$ cat config.mk
export PLATFORM = asap7
export DESIGN_NAME = instruction_fetch
export DESIGN_NICKNAME = d
export VERILOG_FILES = /design/src/rtl/instruction_fetch.sv
export SDC_FILE = /design/constraint.sdc
export NUM_CORES = 1
export LEC_CHECK = 0
export BUFFER_PORTS_ARGS = -buffer_cell BUFx2_ASAP7_75t_R
export CAP_MARGIN = 20
export CORE_MARGIN = 1
export CORE_UTILIZATION = 49
export CORNER = TC
export DETAILED_ROUTE_END_ITERATION = 16
export GPL_TIMING_DRIVEN = 0
export PLACE_DENSITY = 0.67
export RECOVER_POWER = 100
export SYNTH_ARGS = -nofsm -noshare
export SYNTH_HDL_FRONTEND = slang
export SYNTH_SLANG_ARGS = --single-unit
$ cat constraint.sdc
# times in ps, capacitances in fF
create_clock -name clk -period 440 [get_ports clk]
set_input_delay 0 -clock clk [delete_from_list [all_inputs] [get_ports clk]]
set_output_delay 0 -clock clk [all_outputs]
set_load 1 [all_outputs]
$ cat src/rtl/instruction_fetch.sv
// rtl/instruction_fetch.sv - instruction fetch FSM with bounded prefetch queue
module instruction_fetch #(
  parameter int INSTR_WIDTH = 32,
  parameter int ADDR_WIDTH  = 10,
  parameter int FIFO_DEPTH  = 4
) (
  input  logic                   clk,
  input  logic                   rst,
  input  logic                   start,
  input  logic [ADDR_WIDTH-1:0]  start_addr,
  output logic [ADDR_WIDTH-1:0]  mem_address,
  input  logic [INSTR_WIDTH-1:0] mem_instr,
  input  logic                   mem_instr_valid,
  output logic [INSTR_WIDTH-1:0] instr_out,
  output logic                   instr_out_valid,
  input  logic                   instr_out_ready,
  output logic                   busy,
  output logic                   done
);

  localparam int PW = $clog2(FIFO_DEPTH);
  localparam int CW = PW + 1;
  localparam logic [CW-1:0] DEPTH_C = CW'(FIFO_DEPTH);

  typedef enum logic [1:0] {S_IDLE, S_FETCH, S_DRAIN, S_DONE} state_t;

  state_t                 state_q, state_d;
  logic [ADDR_WIDTH-1:0]  pc_q, pc_d;
  logic                   inflight_q, inflight_d;
  logic [INSTR_WIDTH-1:0] fifo_q [FIFO_DEPTH];
  logic [PW-1:0]          rd_ptr_q, wr_ptr_q;
  logic [CW-1:0]          count_q;
  logic                   push, pop, issue, eop;

  // Queue control: a word arriving with valid=0 marks end of program; issue only
  // while queued plus outstanding words leave room, so a push never meets a full queue.
  always_comb begin
    eop   = (state_q == S_FETCH) && inflight_q && !mem_instr_valid;
    push  = (state_q == S_FETCH) && inflight_q && mem_instr_valid;
    issue = (state_q == S_FETCH) && !eop &&
            ((count_q + CW'(inflight_q)) < DEPTH_C);
    pop   = instr_out_valid && instr_out_ready;
  end

  // Next-state logic: program counter, in-flight flag and FSM transitions.
  always_comb begin
    state_d    = state_q;
    pc_d       = pc_q;
    inflight_d = inflight_q;
    case (state_q)
      S_IDLE: begin
        if (start) begin
          pc_d       = start_addr;
          inflight_d = 1'b0;
          state_d    = S_FETCH;
        end
      end
      S_FETCH: begin
        inflight_d = issue;
        if (issue) pc_d = pc_q + ADDR_WIDTH'(1);
        if (eop) state_d = S_DRAIN;
      end
      S_DRAIN: begin
        // Any response still returning after end detection is dropped here.
        inflight_d = 1'b0;
        if ((count_q == '0) && !inflight_q) state_d = S_DONE;
      end
      S_DONE: begin
        state_d = S_IDLE;
      end
      default: state_d = S_IDLE;
    endcase
  end

  // State, pc and queue pointer registers.
  always_ff @(posedge clk) begin
    if (rst) begin
      state_q    <= S_IDLE;
      pc_q       <= '0;
      inflight_q <= 1'b0;
      rd_ptr_q   <= '0;
      wr_ptr_q   <= '0;
      count_q    <= '0;
    end else begin
      state_q    <= state_d;
      pc_q       <= pc_d;
      inflight_q <= inflight_d;
      if (push) wr_ptr_q <= wr_ptr_q + PW'(1);
      if (pop)  rd_ptr_q <= rd_ptr_q + PW'(1);
      case ({push, pop})
        2'b10:   count_q <= count_q + CW'(1);
        2'b01:   count_q <= count_q - CW'(1);
        default: count_q <= count_q;
      endcase
    end
  end

  // Queue storage; contents are masked by the occupancy count, so no reset needed.
  always_ff @(posedge clk) begin
    if (push) fifo_q[wr_ptr_q] <= mem_instr;
  end

  // Outputs decoded from registers only.
  always_comb begin
    mem_address     = pc_q;
    instr_out_valid = (count_q != '0);
    instr_out       = instr_out_valid ? fifo_q[rd_ptr_q] : '0;
    busy            = (state_q == S_FETCH) || (state_q == S_DRAIN);
    done            = (state_q == S_DONE);
  end

endmodule
==> summary.md, run 1 <==
| Metric | Value |
|---|---|
| Dpl cells | a little over 1k |
| Vias | between 8k and 9k |
| CP Max Fanout | 10 |
| Run status | finished clean |
| Hold path start | rst |
| Setup tns final | 0 ps |
| Net Count, Synth | 869 |
| Cells after Synth | around 800 |
| Worst skew pair latency | 83 ps |
| Post-layout min period | about 360 ps |
| Post-route design area | between 100 and 150 sq um |
| Initial core utilization | between 50% and 60% |
| Top cell type's share of synthesized area | 42.2% |
| Overall power | around 1.7 mW |
| GRT overflow | 0 |
| Routed wl M3 | 1.18 mm |
| Worst Tran Pin Value | 86.8 ps |
| Commonest non-fill, non-tap cell in the layout | BUFx2 |
| CP Launch Type | flop |
| Clock Skew | 4.53 ps |
| Core Box Area | a little over 200 sq um |
| Die width | between 15 and 20 microns |
| Synthesized area per cell | roughly 0.13 sq um |
| Synth cell types | 34 |
| Top layer in use | M5 |
| Worst path required time | a little over 500 ps |
| Area delta synth->final | 28.8% |
| Antenna diode instance count | 0 |
| Total Routing Usage GR | 10.3% |
| Setup crit end kind | flop |
| Worst rel slew slack | between 70 and 80% |
| Final worst-path cycle share | between 80% and 90% |
| Most frequent cells in the layout | BUFx2 (348), DFFHQNx1 (150), AO21x1 (141) |
| Worst-path cell chain | BUFx2 > INVx1 > AND4x1 > AND3x1 > BUFx2 > BUFx2 > NOR2x1 > AO21x1 > BUFx2 |
| Crit-path slowest cell | AND4x1 |
| Hold_ws | between 5 and 6 ps |
| Synth area leaders | DFFHQNx1 (42%), AO21x1 (12%), NOR2x1 (12%) |
| DRT M2 WL | 903 microns |
| Max-slew violations | 0 |
| Highest Clock Rate | 2740 MHz |
| Mapped Area | 104 sq um |
| Power Dens Cells | between 10,000 and 15,000 nW/um^2 |
| Total Wirelength | ~2.3 mm |
| CP peak stage delay | between 50 and 60 ps |
| DP Area | 113 sq um |
| Clk pin slew, worst setup/hold paths | 16 ps |
| Crit path buf inv count | 5 |
| Worst path top cell family by delay | buffers and inverters |
| Setup CP Type | flop to flop |
| Final hold vios | 0 |
| First-pass GRT wire length | between 3 and 4 mm |
| Initial DRC Count | 158 |
| I/O Buffers | 90 |
| Vias in the first global route | 8,056 |
| Avg WL per Cell | between 1.5 and 2 microns |
| Largest net degree at the start of global routing | 17 |
| HPWL Detailed | between 1 and 1.5 mm |
| WP data arrival | between 400 and 500 ps |
| Routed vias/inst | 6.56 |
| I/O pin count | a little over 90 |
| Largest area contributor in the netlist | DFFHQNx1 |
| Clock tree sinks | 150 |
| Die ar. | ~270 sq um |
| CP startpoint | state_q[0] |
| Max VDD drop | 4.18 mV |
| DRC | 0 |
| Die Height | ~17 microns |
| TritonCTS buffer count | 17 |
| Maximum root-to-sink buffer count | 2 |
| First drt pass iteration count | 5 |
| # rows | 53 |
| Htree depth | 4 |
| Ys Warns | 1 |
| Layout cell share with drive strength beyond 1 | between 40% and 50% |
| CTS tree | built |
| Max-cap viol count | 0 |
| Most used cell, CP | BUFx2 |
| Hold Path Class | input pin to flop |
| Final Non-Filler Cells | 1,254 |
| WL M4 | 190 microns |
| Post_cts resized | 0 |
| # setup viols final | 0 |
| Register area share after synthesis | 42.2% |
| Leak | approximately 130 nW |
| ANT nets after route | 0 |
| Fin nets | 1,182 |
| Seq cells post-synth | 150 |
| RSZ-0062 raised after global routing | no |
| RR Startpoint | state_q[0] |
| RD Place Congestion | 0.564 |
| Clock root cell | BUFx4 |
[registers in the layout, indices dropped and copies added, names as in the netlist, named ones only]
name and cells:
mem_address 10, fifo_q 128, wr_ptr_q 2, rd_ptr_q 2
state_q 2, inflight_q 1, count_q 3
[cell type report]
cell class | instances | area [sq um]
buffer | 61 | 5.09
timing repair buffer | 294 | 21.4
inverter | 88 | 3.85
clock buffer | 26 | 5.45
tap | 106 | 3.09
sequential | 150 | 43.7
clock inverter | 6 | 0.714
fill | 1090 | 73.6
multi-input combinational | 523 | 50.1
[worst paths after layout]
kind	to	slack [ps]	cells past startpoint
setup / recovery	fifo_q[3][30]	76	9
hold / removal	mem_address[5]	5	6
setup reg to reg	fifo_q[3][30]	76	9
hold reg to reg	flop	66	2
[metrics by stage]
step	setup slack [ps]	utilization, %
5_1_grt	57.4	64.5
3_5_place_dp	146	54.7
2_1_floorplan	161	-
4_1_cts	119	64.9
3_3_place_gp	150	54.7
6_report	75.6	64.5
[cell usage after synthesis]
library cell,n
AND2x2,4
AND3x1,13
AND4x1,1
AND4x2,1
AND5x1,1
AO21x1,141
AO221x2,1
AO31x2,1
AO32x1,6
AOI211x1,2
AOI21x1,3
AOI221x1,1
BUFx12f,2
BUFx2,39
BUFx3,6
BUFx6f,14
DFFHQNx1,150
INVx1,87
INVx2,1
NAND2x1,68
NAND3x1,1
NOR2x1,139
NOR3x1,2
OA211x2,65
OA21x2,40
OA33x2,1
OAI21x1,6
OAI22x1,1
OR2x2,5
OR3x1,8
OR4x1,3
OR5x1,3
XNOR2x2,3
XOR2x2,3
[tightest hold or removal path, stage by stage]
cell    delay [ps]
BUFx2           13
BUFx2           16
BUFx2           22
NOR2x1          12
AO32x1          20
BUFx2           18
[routing by layer]
metal  global-route usage, %  vias to the layer above
M4                      2.28                       55
M6                         0                        0
M3                      22.3                      433
M5                      2.61                        0
M1                         -                     3356
M2                      22.6                     4380
M7                         0                        -
[power breakdown]
part	internal, mW	leakage [nW]	switching (mW)
combinational	0.413	84.5	0.284
clock	0.264	8.78	0.162
sequential	0.531	32.8	0.0587
total	1.21	126	0.504
[repair_timing]
item | in CTS | in global routing
setup buffers | 0 | 0
endpoints found under the hold margin | 148 | 1
hold buffers | 203 | 1
[kinds of logic (layout without fill, tap and decap cells)]
family | after synthesis | count (layout) | share of synthesized area, %
AO/OA/AOI/OAI | 268 | 268 | 26.0
AND/OR/NAND/NOR | 249 | 249 | 21.4
flip-flops | 150 | 150 | 42.2
buffers and inverters | 149 | 475 | 9.45
XOR/XNOR | 6 | 6 | 0.928
(Power assumes the default switching activity.)
==> run 2: changes to the inputs <==
--- a/config.mk
+++ b/config.mk
@@ -12,7 +12,7 @@
 export CORNER = TC
 export DETAILED_ROUTE_END_ITERATION = 16
 export GPL_TIMING_DRIVEN = 0
-export PLACE_DENSITY = 0.67
+export PLACE_DENSITY = 0.7
 export RECOVER_POWER = 100
 export SYNTH_ARGS = -nofsm -noshare
 export SYNTH_HDL_FRONTEND = slang
==> constraint.sdc (replaced) <==
# times in ps, capacitances in fF
create_clock -name clk -period 299 [get_ports clk]
set_input_delay 0 -clock clk [delete_from_list [all_inputs] [get_ports clk]]
set_output_delay 0 -clock clk [all_outputs]
set_load 1 [all_outputs]
==> summary.md, run 2 (synthesis results as in run 1) <==
| Metric | Value |
|---|---|
| Run status | finished clean |
| Routed wl M3 | 1.09 mm (-7.5%) |
| I/O pin count | 92 (unchanged) |
| CP Launch Type | flop |
| First drt pass iteration count | 3 (-2) |
| Maximum root-to-sink buffer count | 2 (unchanged) |
| Die Height | 16.5 microns (unchanged) |
| Vias in the first global route | 7,746 (-3.8%) |
| I/O Buffers | 90 (unchanged) |
| Clock Skew | 5.76 ps (+1.24 ps) |
| Overall power | 2.55 mW (+49%) |
| Area delta synth->final | 28.2% |
| Max reg flops | 128 (unchanged) |
| Clock tree sinks | 150 (unchanged) |
| Vias | 8,006 (-2.7%) |
| Avg WL per Cell | 1.82 microns (-2.0%) |
| CTS tree | built |
| Dpl cells | 1,018 (unchanged) |
| Fin nets | 1,156 (-2.2%) |
| Worst rel slew slack | 77.6% (+4.7 points) |
| RSZ-0062 raised after global routing | yes |
| Commonest non-fill, non-tap cell in the layout | BUFx2 |
| Max-slew violations | 0 (unchanged) |
| Total Wirelength | 2.24 mm (-4.2%) |
| RD Place Congestion | 0.558 (-0.91%) |
| Clock root cell | BUFx4 |
| Setup CP Type | flop to flop |
| Total Routing Usage GR | 10.0% (-0.26 points) |
| Hold Path Class | input pin to flop |
| Post-Route Utilization | 64.2% (-0.28 points) |
| Routed vias/inst | 6.53 (-0.43%) |
| CP startpoint | state_q[0] |
| GRT overflow | 0 (unchanged) |
| Final worst setup slack | 5.82 ps (-69.8 ps) |
| Setup tns final | 0 ps (unchanged) |
| Worst Tran Pin Value | 71.8 ps (-15.0 ps) |
| Htree depth | 4 (unchanged) |
| Largest net degree at the start of global routing | 17 (unchanged) |
| Worst path required time | 376 ps (-142 ps) |
| Die ar. | 274 sq um (unchanged) |
| Final Non-Filler Cells | 1,226 (-2.2%) |
| WL M4 | 171 microns (-10%) |
| DP Area | 113 sq um (unchanged) |
| Die width | 16.5 microns (unchanged) |
| HPWL Detailed | 1.42 mm (-5.2%) |
| DRT M2 WL | 911 microns (+0.89%) |
| Final worst-path cycle share | 98.1% (+15 points) |
| Layout cell share with drive strength beyond 1 | 43.3% (-1.1 points) |
| First-pass GRT wire length | 3.62 mm (-2.9%) |
| # setup viols final | 0 (unchanged) |
| Antenna diode instance count | 0 (unchanged) |
| Post-layout min period | 293 ps (-71.2 ps) |
| Place WS | 4.63 ps (-141 ps) |
| ANT nets after route | 0 (unchanged) |
| RR Startpoint | state_q[0] |
| Highest Clock Rate | 3410 MHz (+24%) |
| Hold_ws | 6.56 ps (+1.49 ps) |
| Clk pin slew, worst setup/hold paths | 17 ps (about the same) |
| Hold path start | start_addr[3] |
| WP data arrival | 370 ps (-72 ps) |
| TritonCTS buffer count | 17 (unchanged) |
| # rows | 53 (unchanged) |
| Max VDD drop | 5.98 mV (+43%) |
| Post-route design area | 133 sq um (-0.44%) |
| Max-cap viol count | 0 (unchanged) |
| Core Box Area | 207 sq um (unchanged) |
| Power Dens Cells | 19,200 nW/um^2 (+49%) |
| Most frequent cells in the layout | BUFx2 (291), DFFHQNx1 (150), AO21x1 (141) |
| Worst skew pair latency | 85 ps (+2 ps) |
| Setup crit end kind | flop |
| Fillers | 1,124 (+3.1%) |
| Top reg by flops | fifo_q |
| CP Max Fanout | 10 (unchanged) |
| DRC | 0 (unchanged) |
| Final hold vios | 0 (unchanged) |
| Initial DRC Count | 181 (+15%) |
| Leak | 128 nW (+1.5%) |
| Initial core utilization | 50.1% (unchanged) |
[run 2: cell types whose count changed in the layout (fill, tap and decap cells not counted), sizes merged]
cell and change:
BUF -24, INV -3, CKINVDC -1
[run 2: cell type report]
class	instances	area, sq um	area share [%]
Multi-Input combinational cell	523	50.3	37.8
Sequential cell	150	43.7	32.9
Timing Repair Buffer	268	19.6	14.7
Buffer	61	6.42	4.83
Clock buffer	28	5.79	4.35
Inverter	88	3.86	2.91
Tap cell	106	3.09	2.33
Clock inverter	2	0.190	0.143
[run 2: routing by layer]
metal	vias up	track usage, %	share of wire (%)
M7	-	0	0
M1	3301	-	-
M5	0	2.84	2.8
M4	70	2.77	7.7
M2	4268	22.6	41
M6	0	0	0
M3	367	20.6	49
[run 2: path summary, 6_finish.rpt]
kind,to,slack (ps),depth (start not counted)
max,fifo_q[3][24],6,8
min,mem_address[3],7,7
max reg2reg,fifo_q[3][24],6,8
min reg2reg,flop,67,2
[run 2: where the power goes]
part	internal [mW]	switching (mW)
combinational	0.624	0.422
sequential	0.782	0.0833
clock	0.406	0.231
total	1.81	0.736
[run 2: repair_timing]
action	4_1_cts	5_1_grt
hold buffers	172	3
setup endpoints to repair	33	32
pin swaps	0	1
hold endpoints to repair	148	3
setup buffers	1	2
gates resized for setup	27	9
[run 2: critical path, stage by stage (launching register included)]
cell and delay [ps]:
DFFHQNx1 48, BUFx2 34, INVx2 20, AND4x2 50, AND3x1 34, BUFx6f 26
BUFx4f 31, NOR2x1 13, AO21x1 23
